## src/rtl/echo_request_arbiter_if.sv

```systemverilog
// Bundles the requester-side, Echo-side and response-side handshake signals
// of echo_request_arbiter. The arbiter uses the slave modport; whatever sits
// on the other ends (requesters, Echo, response sinks) uses master.
interface echo_request_arbiter_if #(
  parameter int unsigned NUM_REQ = 4
);
  localparam int unsigned DATA_W = 32;

  // requester say channel, one lane per requester
  logic [NUM_REQ-1:0]        req_say_ena;
  logic [NUM_REQ-1:0]        req_say_rdy;
  logic [DATA_W*NUM_REQ-1:0] req_say_meth;
  logic [DATA_W*NUM_REQ-1:0] req_say_v;

  // Echo request port
  logic                      echo_say_ena;
  logic [DATA_W-1:0]         echo_say_meth;
  logic [DATA_W-1:0]         echo_say_v;
  logic                      echo_say_rdy;

  // Echo indication port
  logic                      echo_heard_ena;
  logic [DATA_W-1:0]         echo_heard_meth;
  logic [DATA_W-1:0]         echo_heard_v;
  logic                      echo_heard_rdy;

  // response delivery back to the requesters, data shared by all lanes
  logic [NUM_REQ-1:0]        rsp_heard_ena;
  logic [DATA_W-1:0]         rsp_heard_meth;
  logic [DATA_W-1:0]         rsp_heard_v;
  logic [NUM_REQ-1:0]        rsp_heard_rdy;

  modport slave (
    input  req_say_ena, req_say_meth, req_say_v,
    output req_say_rdy,
    output echo_say_ena, echo_say_meth, echo_say_v,
    input  echo_say_rdy,
    input  echo_heard_ena, echo_heard_meth, echo_heard_v,
    output echo_heard_rdy,
    output rsp_heard_ena, rsp_heard_meth, rsp_heard_v,
    input  rsp_heard_rdy
  );

  modport master (
    output req_say_ena, req_say_meth, req_say_v,
    input  req_say_rdy,
    input  echo_say_ena, echo_say_meth, echo_say_v,
    output echo_say_rdy,
    output echo_heard_ena, echo_heard_meth, echo_heard_v,
    input  echo_heard_rdy,
    input  rsp_heard_ena, rsp_heard_meth, rsp_heard_v,
    output rsp_heard_rdy
  );
endinterface

```

## src/rtl/echo_request_arbiter.sv

```systemverilog
// Shares the single Echo say/heard channel among NUM_REQ requesters.
// One transaction at a time: say issue -> heard response -> delivery to the
// issuing requester. A round-robin token picks the next requester; the
// response is steered back by the stored owner index.
module echo_request_arbiter #(
  parameter int unsigned NUM_REQ = 4,
  parameter int unsigned IDX_W   = $clog2(NUM_REQ),
  parameter int unsigned CNT_W   = 16
) (
  input  logic                      CLK,
  input  logic                      RST,
  echo_request_arbiter_if.slave     bus,
  output logic [IDX_W-1:0]          owner,
  output logic                      busy,
  output logic [CNT_W-1:0]          txn_count,
  output logic                      proto_err
);

  localparam int unsigned DATA_W = 32;

  localparam logic [1:0] IDLE    = 2'd0;
  localparam logic [1:0] ISSUE   = 2'd1;
  localparam logic [1:0] WAIT    = 2'd2;
  localparam logic [1:0] DELIVER = 2'd3;

  logic [1:0]         state_q,     state_d;
  logic [IDX_W-1:0]   tok_q,       tok_d;
  logic [IDX_W-1:0]   owner_q,     owner_d;
  logic [DATA_W-1:0]  say_meth_q,  say_meth_d;
  logic [DATA_W-1:0]  say_v_q,     say_v_d;
  logic [DATA_W-1:0]  rsp_meth_q,  rsp_meth_d;
  logic [DATA_W-1:0]  rsp_v_q,     rsp_v_d;
  logic [CNT_W-1:0]   cnt_q,       cnt_d;
  logic               perr_q,      perr_d;

  logic [NUM_REQ-1:0] tok_onehot_c;
  logic [NUM_REQ-1:0] owner_onehot_c;
  logic               sel_ena_c;
  logic [DATA_W-1:0]  sel_meth_c;
  logic [DATA_W-1:0]  sel_v_c;

  logic [NUM_REQ-1:0] req_rdy_c;
  logic               say_ena_c;
  logic               heard_rdy_c;
  logic [NUM_REQ-1:0] rsp_ena_c;
  logic               req_xfer_c;
  logic               heard_xfer_c;
  logic               rsp_xfer_c;
  logic               perr_hit_c;

  // Index successor, wrapping at NUM_REQ-1 (NUM_REQ need not be a power of two)
  function automatic logic [IDX_W-1:0] next_idx(input logic [IDX_W-1:0] idx);
    if (idx == IDX_W'(NUM_REQ - 1)) begin
      return '0;
    end
    return idx + IDX_W'(1);
  endfunction

  // Decode token/owner to one-hot and mux out the token holder's say lane
  always_comb begin
    tok_onehot_c   = '0;
    owner_onehot_c = '0;
    sel_meth_c     = '0;
    sel_v_c        = '0;
    for (int i = 0; i < NUM_REQ; i++) begin
      tok_onehot_c[i]   = (tok_q == IDX_W'(i));
      owner_onehot_c[i] = (owner_q == IDX_W'(i));
      if (tok_q == IDX_W'(i)) begin
        sel_meth_c = bus.req_say_meth[i*DATA_W +: DATA_W];
        sel_v_c    = bus.req_say_v[i*DATA_W +: DATA_W];
      end
    end
    sel_ena_c = |(bus.req_say_ena & tok_onehot_c);
  end

  // Handshake strobes: RDY from state only, ENA outputs gated by partner RDY
  always_comb begin
    req_rdy_c    = (state_q == IDLE) ? tok_onehot_c : '0;
    say_ena_c    = (state_q == ISSUE) && bus.echo_say_rdy;
    heard_rdy_c  = (state_q == WAIT);
    rsp_ena_c    = (state_q == DELIVER) ? (owner_onehot_c & bus.rsp_heard_rdy) : '0;
    req_xfer_c   = (state_q == IDLE) && sel_ena_c;
    heard_xfer_c = heard_rdy_c && bus.echo_heard_ena;
    rsp_xfer_c   = |rsp_ena_c;
    // any incoming strobe that finds its RDY low is a protocol violation
    perr_hit_c   = (|(bus.req_say_ena & ~req_rdy_c)) ||
                   (bus.echo_heard_ena && !heard_rdy_c);
  end

  // Next-state and datapath update for one transaction at a time
  always_comb begin
    state_d    = state_q;
    tok_d      = tok_q;
    owner_d    = owner_q;
    say_meth_d = say_meth_q;
    say_v_d    = say_v_q;
    rsp_meth_d = rsp_meth_q;
    rsp_v_d    = rsp_v_q;
    cnt_d      = cnt_q;
    perr_d     = perr_q || perr_hit_c;

    case (state_q)
      IDLE: begin
        if (req_xfer_c) begin
          say_meth_d = sel_meth_c;
          say_v_d    = sel_v_c;
          owner_d    = tok_q;
          state_d    = ISSUE;
        end else begin
          tok_d = next_idx(tok_q);
        end
      end
      ISSUE: begin
        if (say_ena_c) begin
          state_d = WAIT;
        end
      end
      WAIT: begin
        if (heard_xfer_c) begin
          rsp_meth_d = bus.echo_heard_meth;
          rsp_v_d    = bus.echo_heard_v;
          state_d    = DELIVER;
        end
      end
      DELIVER: begin
        if (rsp_xfer_c) begin
          cnt_d   = cnt_q + CNT_W'(1);
          tok_d   = next_idx(owner_q);
          state_d = IDLE;
        end
      end
      default: begin
        state_d = IDLE;
      end
    endcase
  end

  // State register; reset drops any in-flight transaction
  always_ff @(posedge CLK or posedge RST) begin
    if (RST) begin
      state_q    <= IDLE;
      tok_q      <= '0;
      owner_q    <= '0;
      say_meth_q <= '0;
      say_v_q    <= '0;
      rsp_meth_q <= '0;
      rsp_v_q    <= '0;
      cnt_q      <= '0;
      perr_q     <= 1'b0;
    end else begin
      state_q    <= state_d;
      tok_q      <= tok_d;
      owner_q    <= owner_d;
      say_meth_q <= say_meth_d;
      say_v_q    <= say_v_d;
      rsp_meth_q <= rsp_meth_d;
      rsp_v_q    <= rsp_v_d;
      cnt_q      <= cnt_d;
      perr_q     <= perr_d;
    end
  end

  assign bus.req_say_rdy    = req_rdy_c;
  assign bus.echo_say_ena   = say_ena_c;
  assign bus.echo_say_meth  = say_meth_q;
  assign bus.echo_say_v     = say_v_q;
  assign bus.echo_heard_rdy = heard_rdy_c;
  assign bus.rsp_heard_ena  = rsp_ena_c;
  assign bus.rsp_heard_meth = rsp_meth_q;
  assign bus.rsp_heard_v    = rsp_v_q;

  assign owner     = owner_q;
  assign busy      = (state_q != IDLE);
  assign txn_count = cnt_q;
  assign proto_err = perr_q;

endmodule
```

## src/flat_wrapper.sv

```systemverilog
// flat-port wrapper written by rule: the top's interface ports become plain ports
module echo_request_arbiter_flat 
#(
  parameter int unsigned NUM_REQ = 4,
  parameter int unsigned IDX_W   = $clog2(NUM_REQ),
  parameter int unsigned CNT_W   = 16
)
  (CLK, RST, owner, busy, txn_count, proto_err, bus_req_say_ena, bus_req_say_meth, bus_req_say_v, bus_req_say_rdy, bus_echo_say_ena, bus_echo_say_meth, bus_echo_say_v, bus_echo_say_rdy, bus_echo_heard_ena, bus_echo_heard_meth, bus_echo_heard_v, bus_echo_heard_rdy, bus_rsp_heard_ena, bus_rsp_heard_meth, bus_rsp_heard_v, bus_rsp_heard_rdy);
  echo_request_arbiter_if #(.NUM_REQ(NUM_REQ)) bus_i ();
  input  logic CLK;
  input  logic RST;
  output logic [IDX_W-1:0] owner;
  output logic busy;
  output logic [CNT_W-1:0] txn_count;
  output logic proto_err;
  input wire logic [$bits(bus_i.req_say_ena)-1:0] bus_req_say_ena;
  input wire logic [$bits(bus_i.req_say_meth)-1:0] bus_req_say_meth;
  input wire logic [$bits(bus_i.req_say_v)-1:0] bus_req_say_v;
  output wire logic [$bits(bus_i.req_say_rdy)-1:0] bus_req_say_rdy;
  output wire logic [$bits(bus_i.echo_say_ena)-1:0] bus_echo_say_ena;
  output wire logic [$bits(bus_i.echo_say_meth)-1:0] bus_echo_say_meth;
  output wire logic [$bits(bus_i.echo_say_v)-1:0] bus_echo_say_v;
  input wire logic [$bits(bus_i.echo_say_rdy)-1:0] bus_echo_say_rdy;
  input wire logic [$bits(bus_i.echo_heard_ena)-1:0] bus_echo_heard_ena;
  input wire logic [$bits(bus_i.echo_heard_meth)-1:0] bus_echo_heard_meth;
  input wire logic [$bits(bus_i.echo_heard_v)-1:0] bus_echo_heard_v;
  output wire logic [$bits(bus_i.echo_heard_rdy)-1:0] bus_echo_heard_rdy;
  output wire logic [$bits(bus_i.rsp_heard_ena)-1:0] bus_rsp_heard_ena;
  output wire logic [$bits(bus_i.rsp_heard_meth)-1:0] bus_rsp_heard_meth;
  output wire logic [$bits(bus_i.rsp_heard_v)-1:0] bus_rsp_heard_v;
  input wire logic [$bits(bus_i.rsp_heard_rdy)-1:0] bus_rsp_heard_rdy;
  assign bus_i.req_say_ena = bus_req_say_ena;
  assign bus_i.req_say_meth = bus_req_say_meth;
  assign bus_i.req_say_v = bus_req_say_v;
  assign bus_req_say_rdy = bus_i.req_say_rdy;
  assign bus_echo_say_ena = bus_i.echo_say_ena;
  assign bus_echo_say_meth = bus_i.echo_say_meth;
  assign bus_echo_say_v = bus_i.echo_say_v;
  assign bus_i.echo_say_rdy = bus_echo_say_rdy;
  assign bus_i.echo_heard_ena = bus_echo_heard_ena;
  assign bus_i.echo_heard_meth = bus_echo_heard_meth;
  assign bus_i.echo_heard_v = bus_echo_heard_v;
  assign bus_echo_heard_rdy = bus_i.echo_heard_rdy;
  assign bus_rsp_heard_ena = bus_i.rsp_heard_ena;
  assign bus_rsp_heard_meth = bus_i.rsp_heard_meth;
  assign bus_rsp_heard_v = bus_i.rsp_heard_v;
  assign bus_i.rsp_heard_rdy = bus_rsp_heard_rdy;
  echo_request_arbiter #(.NUM_REQ(NUM_REQ), .IDX_W(IDX_W), .CNT_W(CNT_W)) u_core (.CLK(CLK), .RST(RST), .bus(bus_i), .owner(owner), .busy(busy), .txn_count(txn_count), .proto_err(proto_err));
endmodule
```

## config.mk

```make
export PLATFORM = ihp-sg13g2
export DESIGN_NAME = echo_request_arbiter_flat
export DESIGN_NICKNAME = d
export VERILOG_FILES = /design/src/rtl/echo_request_arbiter_if.sv /design/src/rtl/echo_request_arbiter.sv /design/src/flat_wrapper.sv
export SDC_FILE = /design/constraint.sdc
export NUM_CORES = 1
export LEC_CHECK = 0
export BUFFER_PORTS_ARGS = -buffer_cell sg13g2_buf_2
export CAP_MARGIN = 20
export CORE_ASPECT_RATIO = 0.9
export CORE_MARGIN = 20
export CORE_UTILIZATION = 40
export CTS_CLUSTER_DIAMETER = 150
export DETAILED_ROUTE_END_ITERATION = 7
export PLACE_DENSITY = 0.73
export SYNTH_ARGS = -nofsm -noshare
export SYNTH_HDL_FRONTEND = slang
export SYNTH_SLANG_ARGS = --single-unit
```

## constraint.sdc

```tcl
create_clock -name CLK -period 6.8 [get_ports CLK]
set_input_delay 1.02 -clock CLK [delete_from_list [all_inputs] [get_ports CLK]]
set_output_delay 1.02 -clock CLK [all_outputs]
set_load 0.005 [all_outputs]
```

# After elaboration in Yosys (flattened, before gate mapping)
# Cells that the tools add are included.
# word_totals
inputBits	332
wordCells	78
reg_bits	151
# classes
n_bitwise	4
reduce_logical	20
eq_ne	14
n_mux	28
addsub	3
# ops
cell	n
$mux 32	8
$mux 2	10
$add 16x1->16 const B	1
$and 4x4->4	3
$eq 2x2->1 const B	6
$reduce_or 4->1	3
$mux 4	2
$pmux 2 s4	1
$eq 2x1->1 const B	3
$logic_not 2->1	3
$mux 1	6
$ne 2x1->1 const B	3
$reduce_and 2->1	3
$add 2x1->2 const B	2
$logic_and 1x1->1	4
$ne 2x2->1 const B	2
$not 4->4	1
$pmux 2 s2	1
$reduce_and 4->1	1
$reduce_bool 2->1	2
$reduce_and 3->1	1
$logic_or 1x1->1	2
$logic_not 1->1	1

# Logic depth before layout (Yosys ltp)
# Gate-level depths: netlist of the first run.
# depth
depth_word	9
mapped_depth	8

# Worst setup path after synthesis of the first run
# OpenSTA, ideal clock, no wires.
# synth_timing
path_kind	input -> output
start	in bus_rsp_heard_rdy[0]
end	out bus_rsp_heard_ena[0]
slack_ns	4.597
t_required_ns	5.780
path_buffers	0
cell_stages	2
t_arrival_ns	1.183
cell_sequence	inv_1 nor4_1
# synth_between
elab_chain_cells	2
# synth_lines
item	line	text
start: declaration	flat_wrapper.sv:31	input wire logic [$bits(bus_i.rsp_heard_rdy)-1:0] bus_rsp_heard_rdy;
$and 4x4->4	echo_request_arbiter.sv:81	rsp_ena_c = (state_q == DELIVER) ? (owner_onehot_c & bus.rsp_heard_rdy) : '0;
$mux 4	echo_request_arbiter.sv:81	
end: declaration	flat_wrapper.sv:28	output wire logic [$bits(bus_i.rsp_heard_ena)-1:0] bus_rsp_heard_ena;
# Every way passes these cells.

# Final worst setup path of the first run
# Ends and elaborated chain as after synthesis.

==> results of run 1 <==
==> sequential cells by signal, indices dropped and copies added (netlist names) <==
| name | cells |
|---|---|
| u_core.bus.echo_say_meth | 32 |
| u_core.bus.echo_say_v | 32 |
| u_core.bus.rsp_heard_meth | 32 |
| u_core.bus.rsp_heard_v | 32 |
| u_core.txn_count | 16 |
| u_core.owner | 2 |
| u_core.state_q | 2 |
| u_core.tok_q | 2 |
| u_core.proto_err | 1 |
==> worst max-delay path, stage by stage <==
cell	delay [ns]
buf_2	0.06
inv_1	0.03
nor4_1	0.13
buf_2	0.12
==> cell families (layout without fill, tap and decap cells) <==
group	after synthesis	after routing	synth area share [%]
AOI/OAI and AO/OA	15	15	1.12
and+or+nand+nor	55	55	3.66
DFF	151	151	53.9
muxes	197	197	35.8
xor gates and xnor gates	17	17	1.80
buffers and inverters	49	620	3.74
==> power groups by stage <==
stage	sequential, mW	combinational (mW)	clock (mW)
after floorplan	1.91	0.963	0
after global placement	1.93	1.51	0
after detailed placement	1.94	1.52	0
after CTS	1.94	1.52	1.01
after global routing	1.97	1.60	1.06
final	1.93	1.51	1.01
==> how the worst max path moves through the flow <==
stage / startpoint / to / slack, ns / cells after the start
floorplan: RST / u_core.bus.echo_say_meth[0] / 3.00 / 1
global placement: RST / u_core.bus.echo_say_v[14] / 4.15 / 8
detailed placement: RST / u_core.bus.echo_say_v[14] / 4.10 / 8
CTS: bus_rsp_heard_rdy[0] / bus_rsp_heard_ena[0] / 4.43 / 4
global route: u_core.tok_q[0] / u_core.bus.echo_say_meth[5] / 4.33 / 7
finish: bus_rsp_heard_rdy[0] / bus_rsp_heard_ena[0] / 4.43 / 4
==> per-stage QoR <==
stage / worst slack [ns] / hold slack, ns / area (um^2) / cells
3_5_place_dp: 4.10 / 0.279 / 18200 / 997
2_1_floorplan: 3.00 / 0.268 / 13700 / 484
5_1_grt: 4.33 / 0.314 / 19700 / 1055
4_1_cts: 4.43 / 0.281 / 19700 / 1055
3_3_place_gp: 4.15 / 0.273 / 18200 / 997
6_report: 4.43 / 0.284 / 19700 / 1055
==> layout by cell type, fill, tap and decap left out <==
cell | Yosys | final
xnor2_1 | 15 | 15
mux2_1 | 130 | 130
nand2b_1 | 4 | 4
nand4_1 | 5 | 5
or2_1 | 2 | 2
a22oi_1 | 3 | 3
nor3_1 | 3 | 3
a21oi_1 | 4 | 4
and4_2 | 1 | 1
nor4_1 | 1 | 1
mux4_1 | 67 | 67
o21ai_1 | 5 | 5
a221oi_1 | 1 | 1
nand2_1 | 13 | 13
or3_1 | 2 | 2
buf_8 | 3 | 33
buf_2 | 21 | 489
nor2_1 | 9 | 9
inv_1 | 10 | 19
dfrbpq_1 | 151 | 151
and2_1 | 6 | 6
buf_16 | 1 | 16
and4_1 | 2 | 2
buf_1 | 7 | 63
nand3_1 | 5 | 5
xor2_1 | 2 | 2
and3_1 | 2 | 2
a21o_1 | 2 | 2
==> cell type report <==
type	instances	area, um^2
clock inverter	9	49.0
clock buffer	49	1500
timing repair buffer	552	4890
inverter	10	54.4
sequential	151	7400
multi-input combinational	284	5820
fill	1632	13400
==> per-layer routing <==
metal | part of all wire, % | GRT usage [%]
Metal5 | 0 | 0
Metal4 | 1.1 | 0
Metal3 | 52 | 19.3
Metal2 | 47 | 22.3
==> metrics.yaml, run 1 <==
setup_path:
  cp_max_fo: 2
  timing.rr.start: "u_core.tok_q[0]"
  r2r_setup_slack_ns: 4.48
  cp-end-kind: "primary output"
  cp.required_ns: 5.78
  reg2reg_to: "u_core.bus.echo_say_meth[5]"
  start_kind: "input port"
  worstSetupPathType: "in2out"
  worst_r2r_path_depth: 7
  worstPathArrival_ns: 1.35
synthesis:
  synth_seq_cells: 151
  synth_cells: 484
  syn_area_mm2: 0.0137
  avgSynthCellArea_um2: 28.4
  synth-main-ff-cell: "dfrbpq_1"
  yosysMostFrequentCell: "dfrbpq_1"
  synthDistinctLibCells: 29
  synth_area_leaders: "dfrbpq_1 54%, mux4_1 19%, mux2_1 17%"
  ys_seq_area_share_pct: 53.9
  yosysWarnings: 1
  ys_top_cells_by_count: "151 x dfrbpq_1, 130 x mux2_1, 67 x mux4_1"
  synth_top_area_share_pct: 53.9
  syn_nets: 816
  yosys.area.top_type: "dfrbpq_1"
status:
  status: "complete, but fails checks"
  violations: "max-fanout violations"
hold_path:
  hold_class: "reg2reg"
  worstHoldStart: "u_core.txn_count[15]"
  hold_depth: 1
  hold_end: "u_core.txn_count[15]"
route:
  first_pass_iters: 6
  route.vias.total: 6006
  wire_per_inst_um: 38.6
  via_per_inst: 5.69
  dr.first_iter.drc_count: 192
  wl_metal2_mm: 19.1
  wl_mm: 40.8
  ant_nets: 0
  route.metal4.wl_um: 433
  route.detailed.drc: 0
  wl_metal3_mm: 21.3
cts:
  cts_root_buf: "buf_8"
  cts_resized: 0
  h-tree-depth: 5
  cts_setup_buffers: 0
  clk-insertion-delay-late_ns: 0.37
  cts_hold_buf: 0
  clockBufferDepth: 3
  cts_sinks: 151
  cts_tree: "built"
  path_clk_slew_ns: 0.02
  cts_buffers: 49
floorplan:
  core_mm2: 0.0331
  ios: 490
  rows: 45
  chipWidth_um: 235
  die_area_mm2: 0.0508
  floorplan.initialDensity_pct: 41.4
  taps: 0
  die_h_um: 216
grt:
  grt_max_degree: 17
  grt_pass1_wl_mm: 56.8
  grt_use_total_pct: 10.4
  antenna_found_initial: 0
  grt_pass1_vias: 6931
  grt-ovfl-total: 0
sta:
  fmax_mhz: 422
  clock_skew_ns: 0.00511
  setup_tns_ns: 0
  hold_viol: 0
  tightestPinTransition_ns: 0.386
  drv_slew: 0
  grt_setup_unrepaired: "false"
  slew_headroom_pct: 84.6
  drv_fanout: 1
  setup_viol: 0
  fin_crit_sh_pct: 34.9
  min_period_ns: 2.37
final_layout:
  synthToLayoutAreaGrowth_pct: 43.6
  layout-drive-gt1-share_pct: 51.1
  nNetsFinal: 1380
  diodes: 0
  fin_util_pct: 59.5
power_and_ir_drop:
  p_leak_nw: 1020
  comb_power_share_pct: 33.9
  power_mw: 4.44
  p_clk_share_pct: 22.6
  switching_share_pct: 23.1
  p_per_area_mw_per_mm2: 225
  p_sw_mw: 1.03
  ir_drop_mv: 3.10
  sequentialPowerShare_pct: 43.4
  internal_power_mw: 3.41
flow_run:
  drv_cap: 0
place:
  portBuffers: 489
  gp_congestion: 0.654
  dp_hpwl_mm: 35.1
No activity file was read; power rests on OpenSTA's default activity.
==> inputs of run 2 (changes only) <==
Settings changed: ABC_AREA set to 1, PLACE_DENSITY 0.73 to 0.74.
Clock period 6.8 ns to 2.35 ns, I/O delays scaled along.
==> run 2 against run 1 <==
Effect of this change:
- the run still ends with max-fanout violations unresolved
- power rose to 2.7 times the previous value
- count of clock-buffer cells in the layout unchanged
- clock power grew to 2.9 times the previous value
- largest cell class unchanged
- design area down 2.1%
- final cell count rose by 20%
- global-route usage is 1.1 points higher
- non-clock buffer count grew 40
- synthesized cell count up 37%
- synthesized area down 5.1%
- critical path depth rose by 1
==> metrics.yaml, run 2 <==
status:
  status: "complete, but fails checks"
  violations: "max-fanout violations"
setup_path:
  cp.required_ns: 2.00
  cp_max_fo: 8
  start_kind: "register"
  worstSetupPathType: "reg2out"
  worst_r2r_path_depth: 9
  cp-end-kind: "primary output"
  worstPathArrival_ns: 1.35
floorplan:
  chipWidth_um: 230
  rows: 44
  die_area_mm2: 0.0486
  core_mm2: 0.0316
  taps: 0
  ios: 490
  die_h_um: 211
  floorplan.initialDensity_pct: 41.2
synthesis:
  avgSynthCellArea_um2: 19.7
  synth_area_leaders: "dfrbpq_1 57%, a22oi_1 11%, mux2_1 8.9%"
  synthDistinctLibCells: 29
  synth_top_area_share_pct: 56.8
  syn_nets: 995
  synth_seq_cells: 151
  yosysMostFrequentCell: "dfrbpq_1"
  synth-main-ff-cell: "dfrbpq_1"
  synth_cells: 663
  ys_seq_area_share_pct: 56.8
  yosysWarnings: 1
  yosys.area.top_type: "dfrbpq_1"
  syn_area_mm2: 0.0130
  ys_top_cells_by_count: "151 x dfrbpq_1, 130 x a22oi_1, 70 x a21oi_1"
route:
  route.detailed.drc: 0
  wire_per_inst_um: 34.6
  dr.first_iter.drc_count: 439
  first_pass_iters: 4
  via_per_inst: 5.91
  wl_mm: 43.6
  route.vias.total: 7448
  ant_nets: 0
place:
  dpl_cell_area_mm2: 0.0177
  gp_congestion: 0.626
  preCtsSetupSlack_ns: 0.730
  dp_hpwl_mm: 37.2
  portBuffers: 489
  dpl.cell_count: 1203
power_and_ir_drop:
  p_per_area_mw_per_mm2: 618
  power_mw: 11.9
  ir_drop_mv: 10.2
  p_leak_nw: 913
sta:
  worst_slack_ns: 0.649
  fin_crit_sh_pct: 72.4
  tightestPinTransition_ns: 0.287
  drv_slew: 0
  hold_viol: 0
  setup_tns_ns: 0
  grt_setup_unrepaired: "false"
  fmax_mhz: 588
  drv_fanout: 1
  slew_headroom_pct: 88.6
  setup_viol: 0
  holdWs_ns: 0.177
  clock_skew_ns: 0.00833
  min_period_ns: 1.70
grt:
  grt_max_degree: 17
  grt_pass1_wl_mm: 62.0
  grt-ovfl-total: 0
  grt_use_total_pct: 11.5
  grt_pass1_vias: 7944
  antenna_found_initial: 0
cts:
  cts_sinks: 151
  cts_resized: 0
  clockBufferDepth: 3
  h-tree-depth: 5
  cts_tree: "built"
  path_clk_slew_ns: 0.03
  cts_hold_buf: 0
  cts_setup_buffers: 0
  cts_buffers: 49
  cts_root_buf: "buf_8"
  clk-insertion-delay-late_ns: 0.37
hold_path:
  hold_depth: 2
  hold_class: "in2reg"
final_layout:
  diodes: 0
  synthToLayoutAreaGrowth_pct: 48.1
  layout_commonest_cell: "buf_2"
  layout_common_cells: "492 x buf_2, 151 x dfrbpq_1, 130 x a22oi_1, 100 x buf_1, 70 x a21oi_1"
  nNetsFinal: 1586
  post-route-cell-area_mm2: 0.0193
  layout-drive-gt1-share_pct: 44.4
  fin_util_pct: 61.0
  final_cells: 1261
flow_run:
  drv_cap: 0
[run 2: area by class of cell]
cell class                 count  area [um^2]
fill                        1674        12300
multi-input combinational    435         5010
timing repair buffer         592         5190
clock buffer                  49         1500
clock inverter                 9         49.0
inverter                      25          142
sequential                   151         7400
[run 2: critical path: stages (launching register included)]
cell and delay [ns]:
dfrbpq_1 0.21, nor2_1 0.10, buf_1 0.26, buf_1 0.20, and2_1 0.13, buf_2 0.09
[run 2: worst paths after layout]
path	slack, ns	end	start
max in group asynchronous	1.39	u_core.bus.rsp_heard_v[12]	RST
worst max register to register	0.68	u_core.bus.echo_say_meth[30]	u_core.tok_q[1]
worst min register to register	0.29	u_core.txn_count[6]	u_core.txn_count[6]
min in group asynchronous	0.41	u_core.bus.echo_say_v[3]	RST
worst min-delay path	0.18	u_core.bus.rsp_heard_v[26]	bus_echo_heard_v[26]
worst max-delay path	0.65	bus_req_say_rdy[0]	u_core.tok_q[1]
[run 2: cell families after synthesis]
kind of cell,synth area share [%]
AOI/OAI and AO/OA,22.7
DFF,56.8
and+or+nand+nor,5.84
buffers and inverters,4.76
muxes,8.92
xor gates and xnor gates,1.00
[run 2: routing by layer]
metal,global-route usage (%),share of wire [%],wire length (um)
Metal5,0,0.0023,1
Metal3,18.4,44,19300
Metal4,0.204,3.5,1530
Metal2,28.3,52,22800
[run 2: power by group]
| group | internal (mW) | total [mW] | switching, mW |
|---|---|---|---|
| Clock | 2.03 | 2.91 | 0.885 |
| Sequential | 5.04 | 5.45 | 0.404 |
| Combinational | 1.76 | 3.57 | 1.81 |
==> inputs of run 3 (changes only) <==
Clock period 2.35 ns to 1.65 ns, I/O delays scaled along.
==> run 3 against run 2 <==
Effect of this change:
- the run still ends with max-fanout violations unresolved
- global-route usage grew 0.21 points
- first-iteration DRC count shrank 25%
- sequential power grew 43%
- register-to-register slack lost 0.57 ns
- clock skew shrank 0.0041 ns
- final cell count grew 0.95%
==> metrics.yaml, run 3 (synthesized netlist as in run 2, its figures left out) <==
status:
  status: "complete, but fails checks"
  violations: "max-fanout violations"
floorplan:
  rows: 44
  chipWidth_um: 230
  core_mm2: 0.0316
  die_area_mm2: 0.0486
  taps: 0
  ios: 490
  floorplan.initialDensity_pct: 41.2
  die_h_um: 211
final_layout:
  synthToLayoutAreaGrowth_pct: 49.7
  layout-drive-gt1-share_pct: 45.2
  fin_util_pct: 61.7
  layout_common_cells: "498 x buf_2, 151 x dfrbpq_1, 130 x a22oi_1, 97 x buf_1, 70 x a21oi_1"
  layout_commonest_cell: "buf_2"
  nNetsFinal: 1598
  post-route-cell-area_mm2: 0.0195
  diodes: 0
cts:
  cts_buffers: 49
  cts_root_buf: "buf_8"
  cts_hold_buf: 0
  h-tree-depth: 5
  cts_setup_buffers: 0
  cts_resized: 1
  path_clk_slew_ns: 0.03
  cts_sinks: 151
  cts_tree: "built"
  clockBufferDepth: 3
  clk-insertion-delay-late_ns: 0.37
power_and_ir_drop:
  p_per_area_mw_per_mm2: 883
  p_leak_nw: 912
  power_mw: 17.2
  ir_drop_mv: 23.5
route:
  route.vias.total: 7467
  dr.first_iter.drc_count: 329
  wl_metal2_mm: 23.7
  wl_metal3_mm: 19.4
  first_pass_iters: 5
  route.detailed.drc: 0
  ant_nets: 0
  wl_mm: 44.7
  wire_per_inst_um: 35.2
  route.metal4.wl_mm: 1.67
  via_per_inst: 5.87
grt:
  grt_pass1_vias: 7842
  grt-ovfl-total: 0
  grt_max_degree: 17
  antenna_found_initial: 0
  grt_use_total_pct: 11.7
  grt_pass1_wl_mm: 62.7
place:
  dpl_cell_area_mm2: 0.0180
  dp_hpwl_mm: 38.4
  portBuffers: 489
  gp_congestion: 0.625
hold_path:
  worstHoldStart: "bus_echo_heard_v[17]"
  hold_depth: 2
  hold_class: "in2reg"
  hold_end: "u_core.bus.rsp_heard_v[17]"
setup_path:
  start_kind: "register"
  cp_max_fo: 8
  worstPathArrival_ns: 1.79
  cp-end-kind: "register"
  timing.rr.start: "u_core.tok_q[0]"
  reg2reg_to: "u_core.bus.echo_say_meth[29]"
  worst_r2r_path_depth: 10
  cp.required_ns: 1.90
  r2r_setup_slack_ns: 0.11
  worstSetupPathType: "reg2reg"
flow_run:
  drv_cap: 0
sta:
  clock_skew_ns: 0.00424
  min_period_ns: 1.54
  drv_slew: 0
  fin_crit_sh_pct: 93.3
  hold_viol: 0
  drv_fanout: 1
  grt_setup_unrepaired: "true"
  slew_headroom_pct: 88.7
  setup_viol: 0
  tightestPinTransition_ns: 0.283
  fmax_mhz: 650
[run 3: changes by cell type in the layout (fill, tap and decap cells not counted)]
| cell | delta |
|---|---|
| inv_1 | -1 |
| buf_2 | +6 |
| buf_1 | -3 |
| inv_4 | +1 |
| buf_4 | +4 |
| buf_8 | +5 |
[run 3: metal layers]
layer | part of all wire (%) | track usage [%]
Metal5 | 0 | 0
Metal4 | 3.7 | 0.523
Metal3 | 43 | 18.4
Metal2 | 53 | 29.0
[run 3: worst max path at each step]
stage,start,to,slack [ns],cells past startpoint
floorplan,RST,u_core.bus.echo_say_meth[0],0.54,1
global placement,u_core.state_q[1],u_core.bus.rsp_heard_v[23],0.25,6
detailed placement,u_core.tok_q[0],u_core.bus.echo_say_meth[29],-0.005,10
CTS,u_core.tok_q[1],bus_req_say_rdy[0],0.11,5
global route,u_core.tok_q[0],u_core.bus.echo_say_meth[29],-0.01,10
finish,u_core.tok_q[0],u_core.bus.echo_say_meth[29],0.11,10
[run 3: worst max-delay path, cell delays in order (launching register included)]
cell	delay (ns)
dfrbpq_1	0.20
inv_2	0.07
nand2_1	0.12
inv_2	0.19
buf_8	0.12
buf_1	0.15
buf_1	0.20
buf_1	0.11
a22oi_1	0.05
a21oi_1	0.11
a21o_1	0.09
[run 3: area by class of cell]
cell class                 count  area [um^2]
fill                        1635        12100
sequential                   151         7400
timing repair buffer         604         5400
multi-input combinational    435         5010
clock buffer                  49         1500
inverter                      25          147
clock inverter                 9         49.0
[run 3: through the flow]
stage / hold slack (ns) / setup TNS [ns] / setup slack [ns] / std cells
after floorplan: 0.274 / 0 / 0.536 / 663
after global placement: 0.281 / 0 / 0.254 / 1213
after detailed placement: 0.280 / -0.00494 / -0.00494 / 1215
after CTS: 0.0486 / 0 / 0.113 / 1273
after global routing: 0.0390 / -0.00971 / -0.00971 / 1273
final: 0.0736 / 0 / 0.111 / 1273
[run 3: where the power goes]
| group | internal, mW | switching [mW] |
|---|---|---|
| clock | 2.89 | 1.27 |
| combinational | 2.65 | 2.63 |
| sequential | 7.18 | 0.601 |
| total | 12.7 | 4.50 |
